$ cat src/rtl/button_debouncer.sv
// Debounces a raw asynchronous button level into a clean synchronous level
// and emits one-cycle rise/fall strobes when that level changes.
module button_debouncer #(
  parameter int STABLE_CYCLES = 4,
  parameter int CNT_W         = 8
) (
  input  logic clk,
  input  logic rst,
  input  logic din,
  output logic q,
  output logic q_rise,
  output logic q_fall,
  output logic busy
);

  typedef enum logic [1:0] {
    STABLE_LO = 2'd0,
    PEND_HI   = 2'd1,
    STABLE_HI = 2'd2,
    PEND_LO   = 2'd3
  } state_t;

  localparam logic [CNT_W-1:0] CNT_LAST = CNT_W'(STABLE_CYCLES - 1);
  localparam logic [CNT_W-1:0] CNT_ONE  = CNT_W'(1);
  localparam bit               SINGLE   = (STABLE_CYCLES == 1);

  logic             sync_p0;
  logic             sync_p1;
  state_t           state;
  logic [CNT_W-1:0] cnt;

  always_ff @(posedge clk) begin
    if (rst) begin
      sync_p0 <= 1'b0;
      sync_p1 <= 1'b0;
      state   <= STABLE_LO;
      cnt     <= '0;
      q       <= 1'b0;
      q_rise  <= 1'b0;
      q_fall  <= 1'b0;
      busy    <= 1'b0;
    end else begin
      // stage p0/p1: two-flop synchronizer; only sync_p1 reaches the FSM
      sync_p0 <= din;
      sync_p1 <= sync_p0;
      // FSM stage: strobes default low, outputs follow the next state
      q_rise  <= 1'b0;
      q_fall  <= 1'b0;
      case (state)
        STABLE_LO: begin
          if (!sync_p1) begin
            cnt <= '0;
          end else if (SINGLE) begin
            state  <= STABLE_HI;
            cnt    <= '0;
            q      <= 1'b1;
            q_rise <= 1'b1;
            busy   <= 1'b0;
          end else begin
            state <= PEND_HI;
            cnt   <= CNT_ONE;
            busy  <= 1'b1;
          end
        end
        PEND_HI: begin
          if (!sync_p1) begin
            state <= STABLE_LO;
            cnt   <= '0;
            busy  <= 1'b0;
          end else if (cnt == CNT_LAST) begin
            state  <= STABLE_HI;
            cnt    <= '0;
            q      <= 1'b1;
            q_rise <= 1'b1;
            busy   <= 1'b0;
          end else begin
            cnt <= cnt + CNT_ONE;
          end
        end
        STABLE_HI: begin
          if (sync_p1) begin
            cnt <= '0;
          end else if (SINGLE) begin
            state  <= STABLE_LO;
            cnt    <= '0;
            q      <= 1'b0;
            q_fall <= 1'b1;
            busy   <= 1'b0;
          end else begin
            state <= PEND_LO;
            cnt   <= CNT_ONE;
            busy  <= 1'b1;
          end
        end
        PEND_LO: begin
          // a bounce back to high abandons the pending release
          if (sync_p1) begin
            state <= STABLE_HI;
            cnt   <= '0;
            busy  <= 1'b0;
          end else if (cnt == CNT_LAST) begin
            state  <= STABLE_LO;
            cnt    <= '0;
            q      <= 1'b0;
            q_fall <= 1'b1;
            busy   <= 1'b0;
          end else begin
            cnt <= cnt + CNT_ONE;
          end
        end
        default: begin
          state <= STABLE_LO;
          cnt   <= '0;
          q     <= 1'b0;
          busy  <= 1'b0;
        end
      endcase
    end
  end

endmodule

$ cat config.mk
export PLATFORM = ihp-sg13g2
export DESIGN_NAME = button_debouncer
export DESIGN_NICKNAME = d
export VERILOG_FILES = /design/src/rtl/button_debouncer.sv
export SDC_FILE = /design/constraint.sdc
export NUM_CORES = 1
export LEC_CHECK = 0
export BUFFER_PORTS_ARGS = -buffer_cell sg13g2_buf_2
export CORE_AREA = 20 20 83 86
export CTS_CLUSTER_SIZE = 5
export DETAILED_ROUTE_END_ITERATION = 10
export DIE_AREA = 0 0 103 106
export GPL_TIMING_DRIVEN = 0
export PLACE_DENSITY = 0.57
export SLEW_MARGIN = 20
export SYNTH_ARGS = -nofsm -noshare
export SYNTH_HDL_FRONTEND = slang
export SYNTH_SLANG_ARGS = --single-unit
$ cat constraint.sdc
create_clock -name clk -period 0.9 [get_ports clk]
set_input_delay 0.18 -clock clk [delete_from_list [all_inputs] [get_ports clk]]
set_output_delay 0.18 -clock clk [all_outputs]
set_load 0.01 [all_outputs]
==> report_table.html, run 1 <==
<table>
<tr><th>Metric</th><th>Value</th></tr>
<tr><th colspan="2">Finish</th></tr>
<tr><td>Growth of design area from synthesis to finish</td><td>26.76%</td></tr>
<tr><td>Most common library cell in the layout ignoring fill and taps</td><td>sg13g2_tiehi</td></tr>
<tr><td>Area of all placed cells without fillers</td><td>1633 sq um</td></tr>
<tr><td>Fraction of final layout cells with drive strength greater than 1</td><td>0.2243</td></tr>
<tr><td>Net count, final</td><td>109</td></tr>
<tr><td>FILL cells</td><td>240</td></tr>
<tr><td>Post-Route Utilization</td><td>0.4327</td></tr>
<tr><td>Top library cells by usage in the layout, fill and taps aside</td><td>sg13g2_tiehi, sg13g2_buf_1, sg13g2_buf_2</td></tr>
<tr><td>Total inserted antenna cells</td><td>0</td></tr>
<tr><th colspan="2">Floorplan</th></tr>
<tr><td>Number of rows in the core area</td><td>16</td></tr>
<tr><td>Die footprint</td><td>between 10,000 and 15,000 sq um</td></tr>
<tr><td>Tapcell Cnt</td><td>0</td></tr>
<tr><td>Core Area</td><td>roughly 3800 sq um</td></tr>
<tr><td>Die height</td><td>106 um</td></tr>
<tr><td>Effective utilization at floorplan</td><td>0.3413</td></tr>
<tr><td>Chip width</td><td>103 um</td></tr>
<tr><td>Num ports</td><td>7</td></tr>
<tr><th colspan="2">Worst setup path</th></tr>
<tr><td>Setup slack of the worst register-to-register path</td><td>0.01 ns</td></tr>
<tr><td>Worst setup path category</td><td>register to register</td></tr>
<tr><td>Capturing point of the worst reg2reg path</td><td>q$_SDFFE_PP0P_</td></tr>
<tr><td>Critical-path maximum fanout</td><td>6</td></tr>
<tr><td>Critical path cell sequence</td><td>nor4_2 &gt; nand4_1 &gt; buf_4 &gt; or2_1 &gt; a21oi_1</td></tr>
<tr><td>Element type at the critical path start</td><td>register</td></tr>
<tr><td>Delay of the slowest cell on the worst path</td><td>about 0.20 ns</td></tr>
<tr><td>Depth of the worst register-to-register path</td><td>5</td></tr>
<tr><td>Startpoint of the lowest-slack register-to-register path</td><td>cnt[7]$_SDFF_PP0_</td></tr>
<tr><td>Critical Path Slowest Stage Cell</td><td>sg13g2_dfrbpq_2</td></tr>
<tr><td>Nature of the critical path endpoint</td><td>register</td></tr>
<tr><td>Endpoint arrival time on the critical path</td><td>0.95 ns</td></tr>
<tr><td>Required time of the critical path</td><td>about 0.97 ns</td></tr>
<tr><th colspan="2">Power</th></tr>
<tr><td>Sequential cell fraction of total power</td><td>0.747</td></tr>
<tr><td>Areal power density over the cells</td><td>about 800 nW/um^2</td></tr>
<tr><td>Net switching fraction of the power</td><td>0.1359</td></tr>
<tr><td>P_sw</td><td>around 180 uW</td></tr>
<tr><td>Total design power</td><td>approximately 1.3 mW</td></tr>
<tr><td>Part of the total power dissipated in the clock network</td><td>0.232</td></tr>
<tr><td>Total leakage power</td><td>137.6 nW</td></tr>
<tr><td>Internal power of the cells</td><td>roughly 1.1 mW</td></tr>
<tr><td>Part of the power in combinational logic</td><td>0.021</td></tr>
<tr><td>Maximum ir drop on the vdd rail</td><td>roughly 6000 uV</td></tr>
<tr><th colspan="2">Outcome</th></tr>
<tr><td>Run status</td><td>completed</td></tr>
<tr><th colspan="2">Global routing</th></tr>
<tr><td>Metal4 track demand over resource in global routing</td><td>0</td></tr>
<tr><td>Number of global-route vias before repair</td><td>542</td></tr>
<tr><td>Total grt overflow</td><td>0</td></tr>
<tr><td>Metal2 usage in global routing</td><td>0.07356</td></tr>
<tr><td>Largest net degree at the start of global routing</td><td>9</td></tr>
<tr><td>Antenna violations before repair</td><td>0</td></tr>
<tr><td>First-pass GRT wire length</td><td>approximately 3.1 mm</td></tr>
<tr><td>Overall track demand over capacity in global routing</td><td>0.02726</td></tr>
<tr><td>Grt Metal3 use</td><td>0.04049</td></tr>
<tr><td>Highest-utilization routing layer at the global route stage</td><td>Metal2</td></tr>
<tr><th colspan="2">Clock network</th></tr>
<tr><td>Clock tree buffer depth</td><td>2</td></tr>
<tr><td>Clock latency reported for the late side of the worst-skew pair</td><td>0.19 ns</td></tr>
<tr><td>CTS tree</td><td>built</td></tr>
<tr><td>Cell at the root of the clock tree</td><td>sg13g2_buf_2</td></tr>
<tr><td>Number of sinks on the clock net</td><td>16</td></tr>
<tr><td>TritonCTS Buffers</td><td>5</td></tr>
<tr><td>Clock slew seen by the registers of the worst setup and hold paths</td><td>0.05 ns</td></tr>
<tr><td>H-tree levels</td><td>2</td></tr>
<tr><th colspan="2">Yosys</th></tr>
<tr><td>Flop and latch count out of synthesis</td><td>16</td></tr>
<tr><td>Warning count from the yosys run</td><td>1</td></tr>
<tr><td>Synthesized instance count</td><td>66</td></tr>
<tr><td>Share of synthesized area occupied by flip-flops and latches</td><td>0.6085</td></tr>
<tr><td>Post-synthesis instance area</td><td>roughly 1300 sq um</td></tr>
<tr><td>Number of distinct library cells after synthesis</td><td>20</td></tr>
<tr><td>Avg Synthesized Cell Area</td><td>19.52 sq um</td></tr>
<tr><th colspan="2">Worst hold path</th></tr>
<tr><td>Endpoint of the worst hold-timing path</td><td>sync_p0$_SDFF_PP0_</td></tr>
<tr><td>Path type of the worst min-delay path</td><td>input pin to register</td></tr>
<tr><td>Cell count of the worst hold path</td><td>2</td></tr>
<tr><td>Startpoint of the lowest-slack hold path</td><td>din</td></tr>
<tr><th colspan="2">Timing</th></tr>
<tr><td>Final setup fails</td><td>0</td></tr>
<tr><td>Worst max-slew margin expressed relative to the limit</td><td>0.9501</td></tr>
<tr><td>Time the worst path needs with I/O delays and setup</td><td>about 0.89 ns</td></tr>
<tr><td>RSZ-0062 raised after global routing</td><td>true</td></tr>
<tr><td>Max-fanout violation count</td><td>0</td></tr>
<tr><td>Final Cycle Share</td><td>0.9842</td></tr>
<tr><td>Max-slew violations</td><td>0</td></tr>
<tr><td>Top achievable clock speed</td><td>around 1.1 GHz</td></tr>
<tr><td>Smallest hold slack</td><td>around 0.14 ns</td></tr>
<tr><td>Worst setup margin</td><td>0.01423 ns</td></tr>
<tr><td>Measured slew at the worst slew-check pin</td><td>roughly 0.13 ns</td></tr>
<tr><td>Hold violation total from the final report</td><td>0</td></tr>
<tr><td>Final clock skew</td><td>approximately 0.0052 ns</td></tr>
<tr><th colspan="2">Drt</th></tr>
<tr><td>Number of iterations in the first detailed-routing pass</td><td>4</td></tr>
<tr><td>Vias per cell</td><td>~5</td></tr>
<tr><td>DRC violation count after routing</td><td>0</td></tr>
<tr><td>Vias after detailed routing</td><td>roughly 530</td></tr>
<tr><td>Iteration-0 DRC count of the detailed router</td><td>38</td></tr>
<tr><td>Post-Route WL</td><td>1.828 mm</td></tr>
<tr><td>Post-DRT Antenna Nets</td><td>0</td></tr>
<tr><td>Routed WL per cell</td><td>about 17 um</td></tr>
<tr><th colspan="2">Place</th></tr>
<tr><td>Placement Setup Slack</td><td>-0.1470 ns</td></tr>
<tr><td>DPL Wire Length</td><td>1.160 mm</td></tr>
<tr><td>Cell Area, Placed</td><td>1453 sq um</td></tr>
<tr><td>Routability congestion estimate</td><td>0.4683</td></tr>
<tr><td>PortBufs</td><td>6</td></tr>
<tr><th colspan="2">Run</th></tr>
<tr><td>Maximum Capacitance Violations</td><td>0</td></tr>
</table>
critical path: cells and delay by family (launching register included):
family,cells,cell delay (ns)
simple gates,3,0.39
flops,1,0.20
buf+inv,1,0.12
compound gates,1,0.07
kinds of logic (layout without fill, tap and decap cells):
kind of cell    Yosys count  in the layout  share of synthesized area
flops                    16             16                     0.6085
compound gates           10             10                    0.07042
simple gates             30             30                     0.2268
other cells               1             16                   0.005634
buf+inv                   2             28                   0.009859
xor+xnor                  7              7                    0.07887
per-layer routing:
metal / part of all wire / wire [um] / vias to the layer above
Metal1: - / - / 306
Metal2: 0.59 / 1076 / 218
Metal3: 0.38 / 690 / 10
Metal4: 0.033 / 61 / 0
Metal5: 0 / 0 / -
state kept, by name, summed over array words and instances (netlist names):
| signal | cells |
|---|---|
| busy | 1 |
| cnt | 8 |
| q | 1 |
| q_fall | 1 |
| q_rise | 1 |
| state | 2 |
| sync_p0 | 1 |
| sync_p1 | 1 |
cells in the mapped netlist:
cell type        instances  area [sq um]
sg13g2_nand2_1           3         21.77
sg13g2_xnor2_1           2         29.03
sg13g2_nand4_1           2         21.77
sg13g2_xor2_1            5         72.58
sg13g2_inv_1             1         5.443
sg13g2_or2_1             2         18.14
sg13g2_nand3_1           4         36.29
sg13g2_or4_1             1         14.52
sg13g2_o21ai_1           4         36.29
sg13g2_dfrbpq_1         16         783.8
sg13g2_buf_1             1         7.258
sg13g2_and4_1            2         29.03
sg13g2_nor3_1            2         18.14
sg13g2_tiehi             1         7.258
sg13g2_a21oi_1           6         54.43
sg13g2_nor2_1            8         58.06
sg13g2_nand3b_1          2         25.40
sg13g2_nor4_2            1         21.77
sg13g2_nand2b_1          1         9.072
sg13g2_nor2b_1           2         18.14
how the worst max path moves through the flow:
stage                            startpoint               endpoint  slack [ns]
after floorplan           cnt[7]$_SDFF_PP0_         q$_SDFFE_PP0P_       0.004
after global placement    cnt[7]$_SDFF_PP0_  state[1]$_SDFFE_PP0P_       -0.13
after detailed placement  cnt[7]$_SDFF_PP0_  state[1]$_SDFFE_PP0P_       -0.15
after CTS                 cnt[7]$_SDFF_PP0_         q$_SDFFE_PP0P_     0.00009
after global routing      cnt[6]$_SDFF_PP0_         q$_SDFFE_PP0P_       -0.09
final                     cnt[7]$_SDFF_PP0_         q$_SDFFE_PP0P_        0.01
repair_timing:
item	CTS	global route
gates cloned	0	0
endpoints found under the setup margin	12	12
pin swaps	2	6
resized for setup	3	6
hold buffers	0	0
setup buffers	2	11
metrics by stage:
stage,std cells,setup TNS [ns]
detailed placement,87,-0.7630
global placement,87,-0.6614
global route,107,-0.2955
floorplan,81,0
finish,107,0
CTS,96,0
power groups by stage:
stage	clock (mW)	combinational, mW	sequential, mW
2_1_floorplan	0	0.0149	0.986
3_5_place_dp	0	0.0239	0.986
6_report	0.302	0.0275	0.975
4_1_cts	0.319	0.0246	0.972
5_1_grt	0.351	0.0320	0.972
3_3_place_gp	0	0.0235	0.986
layout make-up:
| type | count | area (sq um) | share of cell area |
|---|---|---|---|
| multi-input cells | 47 | 488.1 | 0.2989 |
| repair buffers | 19 | 157.9 | 0.09667 |
| inverters | 1 | 5.443 | 0.003333 |
| clock buffers | 8 | 67.13 | 0.04111 |
| flip-flops and latches | 16 | 798.3 | 0.4889 |
| tie cells | 16 | 116.1 | 0.07111 |
No activity file was read; power rests on OpenSTA's default activity.
==> run 2, diff against run 1 <==
Settings changed: PLACE_DENSITY 0.57 to 0.56.
==> run 2 against run 1 <==
Compared with the run above: the flow now finishes with violations (negative setup slack); global-route usage is essentially flat; critical path depth is the same; worst hold slack lost 0.0015 ns; core utilization grew 0.24 points; clock skew shrank 0.0047 ns; via count grew 0.37%; power grew 0.59%; final cell count shrank 0.93%; wire length grew 9.4%; non-clock buffer count shrank 1; fmax shrank 5.0%; critical endpoint is now state[1]$_SDFFE_PP0P_.
==> report_table.html, run 2 (synthesis gave the netlist of run 1 again) <==
<table>
<tr><th>Metric</th><th>Value</th></tr>
<tr><th colspan="2">Finish</th></tr>
<tr><td>Growth of design area from synthesis to finish</td><td>27.46%</td></tr>
<tr><td>Total inserted antenna cells</td><td>0</td></tr>
<tr><td>Net count, final</td><td>108</td></tr>
<tr><td>Max FFs per register</td><td>8</td></tr>
<tr><td>Most common library cell in the layout ignoring fill and taps</td><td>sg13g2_tiehi</td></tr>
<tr><td>Biggest registers after layout</td><td>cnt: 8 flops, state: 2 flops</td></tr>
<tr><td>Top library cells by usage in the layout, fill and taps aside</td><td>sg13g2_tiehi, sg13g2_buf_1, sg13g2_buf_2</td></tr>
<tr><td>Most flops, register</td><td>cnt</td></tr>
<tr><td>Fraction of final layout cells with drive strength greater than 1</td><td>0.2547</td></tr>
<tr><td>Post-layout instance count excluding filler cells</td><td>106</td></tr>
<tr><td>FILL cells</td><td>244</td></tr>
<tr><td>Post-Route Utilization</td><td>0.4351</td></tr>
<tr><th colspan="2">Timing</th></tr>
<tr><td>Time the worst path needs with I/O delays and setup</td><td>just over 0.9 ns</td></tr>
<tr><td>Final Cycle Share</td><td>1.036</td></tr>
<tr><td>Worst max-slew margin expressed relative to the limit</td><td>0.9510</td></tr>
<tr><td>Max-fanout violation count</td><td>0</td></tr>
<tr><td>Final setup fails</td><td>2</td></tr>
<tr><td>Measured slew at the worst slew-check pin</td><td>around 0.12 ns</td></tr>
<tr><td>RSZ-0062 raised after global routing</td><td>true</td></tr>
<tr><td>Worst setup margin</td><td>-0.03211 ns</td></tr>
<tr><td>Final clock skew</td><td>~0.00049 ns</td></tr>
<tr><td>Smallest hold slack</td><td>between 0.1 and 0.15 ns</td></tr>
<tr><td>Top achievable clock speed</td><td>approximately 1.1 GHz</td></tr>
<tr><td>Hold violation total from the final report</td><td>0</td></tr>
<tr><td>Max-slew violations</td><td>0</td></tr>
<tr><th colspan="2">Clock network</th></tr>
<tr><td>Clock tree buffer depth</td><td>2</td></tr>
<tr><td>H-tree levels</td><td>2</td></tr>
<tr><td>CTS tree</td><td>built</td></tr>
<tr><td>Hold buffer count at cts</td><td>0</td></tr>
<tr><td>Cell at the root of the clock tree</td><td>sg13g2_buf_2</td></tr>
<tr><td>TritonCTS Buffers</td><td>5</td></tr>
<tr><td>Clock latency reported for the late side of the worst-skew pair</td><td>about 0.18 ns</td></tr>
<tr><td>Clock slew seen by the registers of the worst setup and hold paths</td><td>~0.05 ns</td></tr>
<tr><td>Number of sinks on the clock net</td><td>16</td></tr>
<tr><th colspan="2">Drt</th></tr>
<tr><td>Vias after detailed routing</td><td>~540</td></tr>
<tr><td>Routed WL per cell</td><td>around 19 um</td></tr>
<tr><td>Post-Route WL</td><td>around 2 mm</td></tr>
<tr><td>Vias per cell</td><td>between 5 and 6</td></tr>
<tr><td>DRC violation count after routing</td><td>0</td></tr>
<tr><td>Iteration-0 DRC count of the detailed router</td><td>25</td></tr>
<tr><td>Post-DRT Antenna Nets</td><td>0</td></tr>
<tr><td>Number of iterations in the first detailed-routing pass</td><td>3</td></tr>
<tr><th colspan="2">Worst setup path</th></tr>
<tr><td>Delay of the slowest cell on the worst path</td><td>approximately 0.21 ns</td></tr>
<tr><td>Nature of the critical path endpoint</td><td>register</td></tr>
<tr><td>Critical-path maximum fanout</td><td>6</td></tr>
<tr><td>Top cell family by delay on the critical path</td><td>simple AND/OR/NAND/NOR gates</td></tr>
<tr><td>Worst setup path category</td><td>register to register</td></tr>
<tr><td>Endpoint arrival time on the critical path</td><td>roughly 1 ns</td></tr>
<tr><td>Required time of the critical path</td><td>0.96 ns</td></tr>
<tr><td>Critical Path Slowest Stage Cell</td><td>sg13g2_dfrbpq_2</td></tr>
<tr><td>Count of buffering cells on the critical path with inverters included</td><td>1</td></tr>
<tr><td>Critical path cell sequence</td><td>nor4_2 &gt; nand4_1 &gt; buf_4 &gt; o21ai_1 &gt; a21oi_1</td></tr>
<tr><td>Element type at the critical path start</td><td>register</td></tr>
<tr><th colspan="2">Place</th></tr>
<tr><td>PortBufs</td><td>6</td></tr>
<tr><td>DPL Wire Length</td><td>1.212 mm</td></tr>
<tr><td>Routability congestion estimate</td><td>0.4684</td></tr>
<tr><td>Cell count after placement</td><td>between 80 and 90</td></tr>
<tr><th colspan="2">Global routing</th></tr>
<tr><td>Antenna violations before repair</td><td>0</td></tr>
<tr><td>Largest net degree at the start of global routing</td><td>9</td></tr>
<tr><td>Total grt overflow</td><td>0</td></tr>
<tr><td>Number of global-route vias before repair</td><td>between 500 and 600</td></tr>
<tr><td>First-pass GRT wire length</td><td>a little over 3 mm</td></tr>
<tr><td>Overall track demand over capacity in global routing</td><td>0.02736</td></tr>
<tr><th colspan="2">Run</th></tr>
<tr><td>Maximum Capacitance Violations</td><td>0</td></tr>
<tr><th colspan="2">Power</th></tr>
<tr><td>Total leakage power</td><td>approximately 140 nW</td></tr>
<tr><td>Maximum ir drop on the vdd rail</td><td>3800 uV</td></tr>
<tr><td>Total design power</td><td>~1.3 mW</td></tr>
<tr><td>Areal power density over the cells</td><td>about 800 nW/um^2</td></tr>
<tr><th colspan="2">Floorplan</th></tr>
<tr><td>Num ports</td><td>7</td></tr>
<tr><td>Number of rows in the core area</td><td>16</td></tr>
<tr><td>Die footprint</td><td>about 11,000 sq um</td></tr>
<tr><td>Effective utilization at floorplan</td><td>0.3413</td></tr>
<tr><td>Core Area</td><td>approximately 3800 sq um</td></tr>
<tr><td>Tapcell Cnt</td><td>0</td></tr>
<tr><td>Die height</td><td>106 um</td></tr>
<tr><td>Chip width</td><td>between 100 and 150 um</td></tr>
<tr><th colspan="2">Worst hold path</th></tr>
<tr><td>Path type of the worst min-delay path</td><td>input pin to register</td></tr>
<tr><th colspan="2">Outcome</th></tr>
<tr><td>Failing checks</td><td>negative setup slack</td></tr>
<tr><td>Run status</td><td>finished, violations left</td></tr>
</table>
run 2: cell count changes in the layout (fill, tap and decap cells not counted), sizes merged:
| cell | change |
|---|---|
| buf | -1 |
run 2: timing repair:
action                     4_1_cts  5_1_grt
setup buffers                    4        8
resized for setup                4        9
setup endpoints to repair       12       12
pin swaps                        1        9
run 2: metal layers:
layer	global-route usage	part of all wire	vias to the layer above	routed length, um
Metal1	-	-	303	-
Metal5	0	0	-	0
Metal3	0.04246	0.38	6	757
Metal2	0.07126	0.61	227	1211
Metal4	0	0.015	0	29
run 2: layout make-up:
cell class	count	area (sq um)	share of cell area
tie cells	16	116.1	0.07072
multi-input cells	47	508.0	0.3094
flip-flops and latches	16	796.5	0.4851
inverters	1	5.443	0.003315
clock buffers	8	67.13	0.04088
repair buffers	18	148.8	0.09061
run 2: path summary, 6_finish.rpt:
check,from,end,slack [ns],cells past startpoint
hold reg to reg,sync_p0$_SDFF_PP0_,sync_p1$_SDFF_PP0_,0.27,1
hold / removal,din,sync_p0$_SDFF_PP0_,0.14,2
setup reg to reg,cnt[6]$_SDFF_PP0_,state[1]$_SDFFE_PP0P_,-0.03,5
setup / recovery,cnt[6]$_SDFF_PP0_,state[1]$_SDFFE_PP0P_,-0.03,5
run 2: metrics by stage:
stage,TNS [ns],setup WS (ns),area (sq um)
3_3_place_gp,-0.6584,-0.1276,1453
5_1_grt,-0.4361,-0.1176,1642
3_5_place_dp,-0.7533,-0.1323,1453
6_report,-0.03976,-0.03211,1642
2_1_floorplan,0,0.004184,1399
4_1_cts,0,0.004130,1557
run 2: power breakdown:
| part | total, mW | internal [mW] | switching, mW |
|---|---|---|---|
| logic | 0.0282 | 0.0109 | 0.0173 |
| registers | 0.972 | 0.969 | 0.00375 |
| clock network | 0.311 | 0.147 | 0.164 |
| total | 1.31 | 1.13 | 0.185 |
==> run 3, diff against run 2 <==
Settings changed: CELL_PAD_IN_SITES_DETAIL_PLACEMENT set to 1, CELL_PAD_IN_SITES_GLOBAL_PLACEMENT set to 2, PLACE_DENSITY 0.56 to 0.74.
==> run 3 against run 2 <==
Compared with the run above: the flow still finishes with violations (negative setup slack); critical path depth did not move; core utilization hardly changed; sequential power hardly changed; critical path type unchanged; largest power group unchanged.
==> report_table.html, run 3 (synthesis gave the netlist of run 1 again) <==
<table>
<tr><th>Metric</th><th>Value</th></tr>
<tr><th colspan="2">Drt</th></tr>
<tr><td>Post-DRT Antenna Nets</td><td>0</td></tr>
<tr><td>Post-Route WL</td><td>between 2 and 2.5 mm</td></tr>
<tr><td>DRC violation count after routing</td><td>0</td></tr>
<tr><td>Iteration-0 DRC count of the detailed router</td><td>11</td></tr>
<tr><td>Vias after detailed routing</td><td>510</td></tr>
<tr><td>Vias per cell</td><td>4.904</td></tr>
<tr><td>Routed WL per cell</td><td>around 19 um</td></tr>
<tr><td>Metal3 Routed Length</td><td>780 um</td></tr>
<tr><td>Metal2 Wirelength</td><td>approximately 1.2 mm</td></tr>
<tr><td>Number of iterations in the first detailed-routing pass</td><td>4</td></tr>
<tr><td>Metal4 WL post-DR</td><td>approximately 5 um</td></tr>
<tr><th colspan="2">Worst setup path</th></tr>
<tr><td>Critical-path maximum fanout</td><td>3</td></tr>
<tr><td>Element type at the critical path start</td><td>register</td></tr>
<tr><td>Worst setup path category</td><td>register to register</td></tr>
<tr><td>Top cell family by delay on the critical path</td><td>simple AND/OR/NAND/NOR gates</td></tr>
<tr><td>Endpoint arrival time on the critical path</td><td>about 0.98 ns</td></tr>
<tr><td>Setup slack of the worst register-to-register path</td><td>-0.03 ns</td></tr>
<tr><td>Nature of the critical path endpoint</td><td>register</td></tr>
<tr><td>Required time of the critical path</td><td>0.96 ns</td></tr>
<tr><td>Depth of the worst register-to-register path</td><td>5</td></tr>
<tr><td>Capturing point of the worst reg2reg path</td><td>state[1]$_SDFFE_PP0P_</td></tr>
<tr><td>Count of buffering cells on the critical path with inverters included</td><td>1</td></tr>
<tr><td>Critical Path Slowest Stage Cell</td><td>sg13g2_dfrbpq_2</td></tr>
<tr><td>Delay of the slowest cell on the worst path</td><td>0.20 ns</td></tr>
<tr><td>Critical path cell sequence</td><td>nor4_2 &gt; buf_1 &gt; and4_1 &gt; nand3_1 &gt; a21oi_1</td></tr>
<tr><td>Startpoint of the lowest-slack register-to-register path</td><td>cnt[3]$_SDFF_PP0_</td></tr>
<tr><th colspan="2">Timing</th></tr>
<tr><td>RSZ-0062 raised after global routing</td><td>true</td></tr>
<tr><td>Worst max-slew margin expressed relative to the limit</td><td>0.9508</td></tr>
<tr><td>Top achievable clock speed</td><td>~1.1 GHz</td></tr>
<tr><td>Max-slew violations</td><td>0</td></tr>
<tr><td>Max-fanout violation count</td><td>0</td></tr>
<tr><td>Worst setup margin</td><td>-0.02537 ns</td></tr>
<tr><td>Final setup fails</td><td>5</td></tr>
<tr><td>Final clock skew</td><td>about 0.0037 ns</td></tr>
<tr><td>Final Cycle Share</td><td>1.028</td></tr>
<tr><td>Hold violation total from the final report</td><td>0</td></tr>
<tr><td>Smallest hold slack</td><td>between 0.1 and 0.15 ns</td></tr>
<tr><td>Time the worst path needs with I/O delays and setup</td><td>about 0.93 ns</td></tr>
<tr><td>Setup TNS</td><td>-0.09456 ns</td></tr>
<tr><td>Measured slew at the worst slew-check pin</td><td>0.1234 ns</td></tr>
<tr><th colspan="2">Finish</th></tr>
<tr><td>Most flops, register</td><td>cnt</td></tr>
<tr><td>Biggest registers after layout</td><td>cnt: 8 flops, state: 2 flops</td></tr>
<tr><td>Fraction of final layout cells with drive strength greater than 1</td><td>0.2500</td></tr>
<tr><td>Total inserted antenna cells</td><td>0</td></tr>
<tr><td>Growth of design area from synthesis to finish</td><td>27.32%</td></tr>
<tr><td>Most common library cell in the layout ignoring fill and taps</td><td>sg13g2_tiehi</td></tr>
<tr><td>Top library cells by usage in the layout, fill and taps aside</td><td>sg13g2_tiehi, sg13g2_buf_2, sg13g2_buf_1</td></tr>
<tr><td>Post-Route Utilization</td><td>0.4346</td></tr>
<tr><td>Net count, final</td><td>around 110</td></tr>
<tr><td>Max FFs per register</td><td>8</td></tr>
<tr><th colspan="2">Clock network</th></tr>
<tr><td>Clock latency reported for the late side of the worst-skew pair</td><td>around 0.18 ns</td></tr>
<tr><td>Hold buffer count at cts</td><td>0</td></tr>
<tr><td>TritonCTS Buffers</td><td>5</td></tr>
<tr><td>CTS tree</td><td>built</td></tr>
<tr><td>Number of sinks on the clock net</td><td>16</td></tr>
<tr><td>Cell at the root of the clock tree</td><td>sg13g2_buf_2</td></tr>
<tr><td>H-tree levels</td><td>2</td></tr>
<tr><td>Clock tree buffer depth</td><td>2</td></tr>
<tr><td>Clock slew seen by the registers of the worst setup and hold paths</td><td>approximately 0.050 ns</td></tr>
<tr><th colspan="2">Run</th></tr>
<tr><td>Maximum Capacitance Violations</td><td>0</td></tr>
<tr><th colspan="2">Power</th></tr>
<tr><td>Total leakage power</td><td>130.7 nW</td></tr>
<tr><td>Areal power density over the cells</td><td>between 700 and 800 nW/um^2</td></tr>
<tr><td>Maximum ir drop on the vdd rail</td><td>between 5000 and 6000 uV</td></tr>
<tr><th colspan="2">Floorplan</th></tr>
<tr><td>Chip width</td><td>103 um</td></tr>
<tr><td>Number of rows in the core area</td><td>16</td></tr>
<tr><td>Tapcell Cnt</td><td>0</td></tr>
<tr><td>Num ports</td><td>7</td></tr>
<tr><td>Effective utilization at floorplan</td><td>0.3413</td></tr>
<tr><td>Die height</td><td>106 um</td></tr>
<tr><td>Core Area</td><td>around 3800 sq um</td></tr>
<tr><td>Die footprint</td><td>about 11,000 sq um</td></tr>
<tr><th colspan="2">Global routing</th></tr>
<tr><td>First-pass GRT wire length</td><td>~3.2 mm</td></tr>
<tr><td>Number of global-route vias before repair</td><td>between 500 and 600</td></tr>
<tr><td>Antenna violations before repair</td><td>0</td></tr>
<tr><td>Largest net degree at the start of global routing</td><td>9</td></tr>
<tr><td>Total grt overflow</td><td>0</td></tr>
<tr><td>Overall track demand over capacity in global routing</td><td>0.02909</td></tr>
<tr><th colspan="2">Outcome</th></tr>
<tr><td>Failing checks</td><td>negative setup slack</td></tr>
<tr><td>Run status</td><td>finished, violations left</td></tr>
<tr><th colspan="2">Place</th></tr>
<tr><td>PortBufs</td><td>6</td></tr>
<tr><td>Routability congestion estimate</td><td>around 0.47</td></tr>
<tr><td>DPL Wire Length</td><td>around 1.3 mm</td></tr>
<tr><td>Placement Setup Slack</td><td>-0.1583 ns</td></tr>
<tr><th colspan="2">Worst hold path</th></tr>
<tr><td>Cell count of the worst hold path</td><td>2</td></tr>
<tr><td>Endpoint of the worst hold-timing path</td><td>sync_p0$_SDFF_PP0_</td></tr>
<tr><td>Path type of the worst min-delay path</td><td>input pin to register</td></tr>
<tr><td>Startpoint of the lowest-slack hold path</td><td>din</td></tr>
</table>
==> run 3: changes by cell type in the layout (fill, tap and decap cells not counted) <==
| cell | before | now |
|---|---|---|
| sg13g2_a21oi_1 | 5 | 6 |
| sg13g2_buf_1 | 14 | 10 |
| sg13g2_nor2_2 | 4 | 0 |
| sg13g2_nor2_1 | 4 | 8 |
| sg13g2_buf_8 | 0 | 1 |
| sg13g2_buf_2 | 11 | 12 |
| sg13g2_nor3_2 | 0 | 2 |
| sg13g2_a21oi_2 | 1 | 0 |
| sg13g2_nor3_1 | 2 | 0 |
==> run 3: worst max-delay path by stage <==
stage	depth (start not counted)	slack, ns	endpoint	startpoint
after global placement	4	-0.15	q$_SDFFE_PP0P_	cnt[7]$_SDFF_PP0_
after CTS	5	-0.01	q$_SDFFE_PP0P_	cnt[6]$_SDFF_PP0_
after detailed placement	4	-0.16	q$_SDFFE_PP0P_	cnt[7]$_SDFF_PP0_
final	5	-0.03	state[1]$_SDFFE_PP0P_	cnt[3]$_SDFF_PP0_
after floorplan	4	0.004	q$_SDFFE_PP0P_	cnt[7]$_SDFF_PP0_
after global routing	5	-0.11	q$_SDFFE_PP0P_	cnt[3]$_SDFF_PP0_
==> run 3: metal layers <==
metal | vias to the layer above | track usage | share of wire
Metal1 | 299 | - | -
Metal2 | 209 | 0.07678 | 0.61
Metal3 | 2 | 0.04444 | 0.39
Metal4 | 0 | 0 | 0.0025
Metal5 | - | 0 | 0
==> run 3: power breakdown <==
| part | internal [mW] | switching (mW) |
|---|---|---|
| sequential | 0.968 | 0.00399 |
| clock | 0.147 | 0.160 |
| combinational | 0.0107 | 0.0177 |
==> run 3: worst reg2reg max path: cells and delay by family (launching register included) <==
kind | cells | stage delay (ns)
buf+inv | 1 | 0.10
flops | 1 | 0.20
simple gates | 3 | 0.43
compound gates | 1 | 0.08
==> run 3: layout make-up <==
| type | instances | area [sq um] |
|---|---|---|
| inverter | 1 | 5.443 |
| tie | 16 | 116.1 |
| fill | 266 | 2134 |
| multi-input combinational | 47 | 502.6 |
| clock buffer | 8 | 67.13 |
| timing repair buffer | 16 | 152.4 |
| sequential | 16 | 796.5 |
==> run 3: metrics by stage <==
| stage | cell area, sq um | total power, mW | std cells |
|---|---|---|---|
| 2_1_floorplan | 1399 | 1.001 | 81 |
| 3_3_place_gp | 1453 | 1.010 | 87 |
| 3_5_place_dp | 1453 | 1.010 | 87 |
| 4_1_cts | 1615 | 1.321 | 101 |
| 5_1_grt | 1640 | 1.351 | 104 |
| 6_report | 1640 | 1.308 | 104 |
==> run 3: what timing repair did <==
item | 4_1_cts | 5_1_grt
setup buffers | 7 | 3
pin swaps | 2 | 5
endpoints found under the setup margin | 12 | 12
gates cloned | 0 | 0
resized for setup | 10 | 2
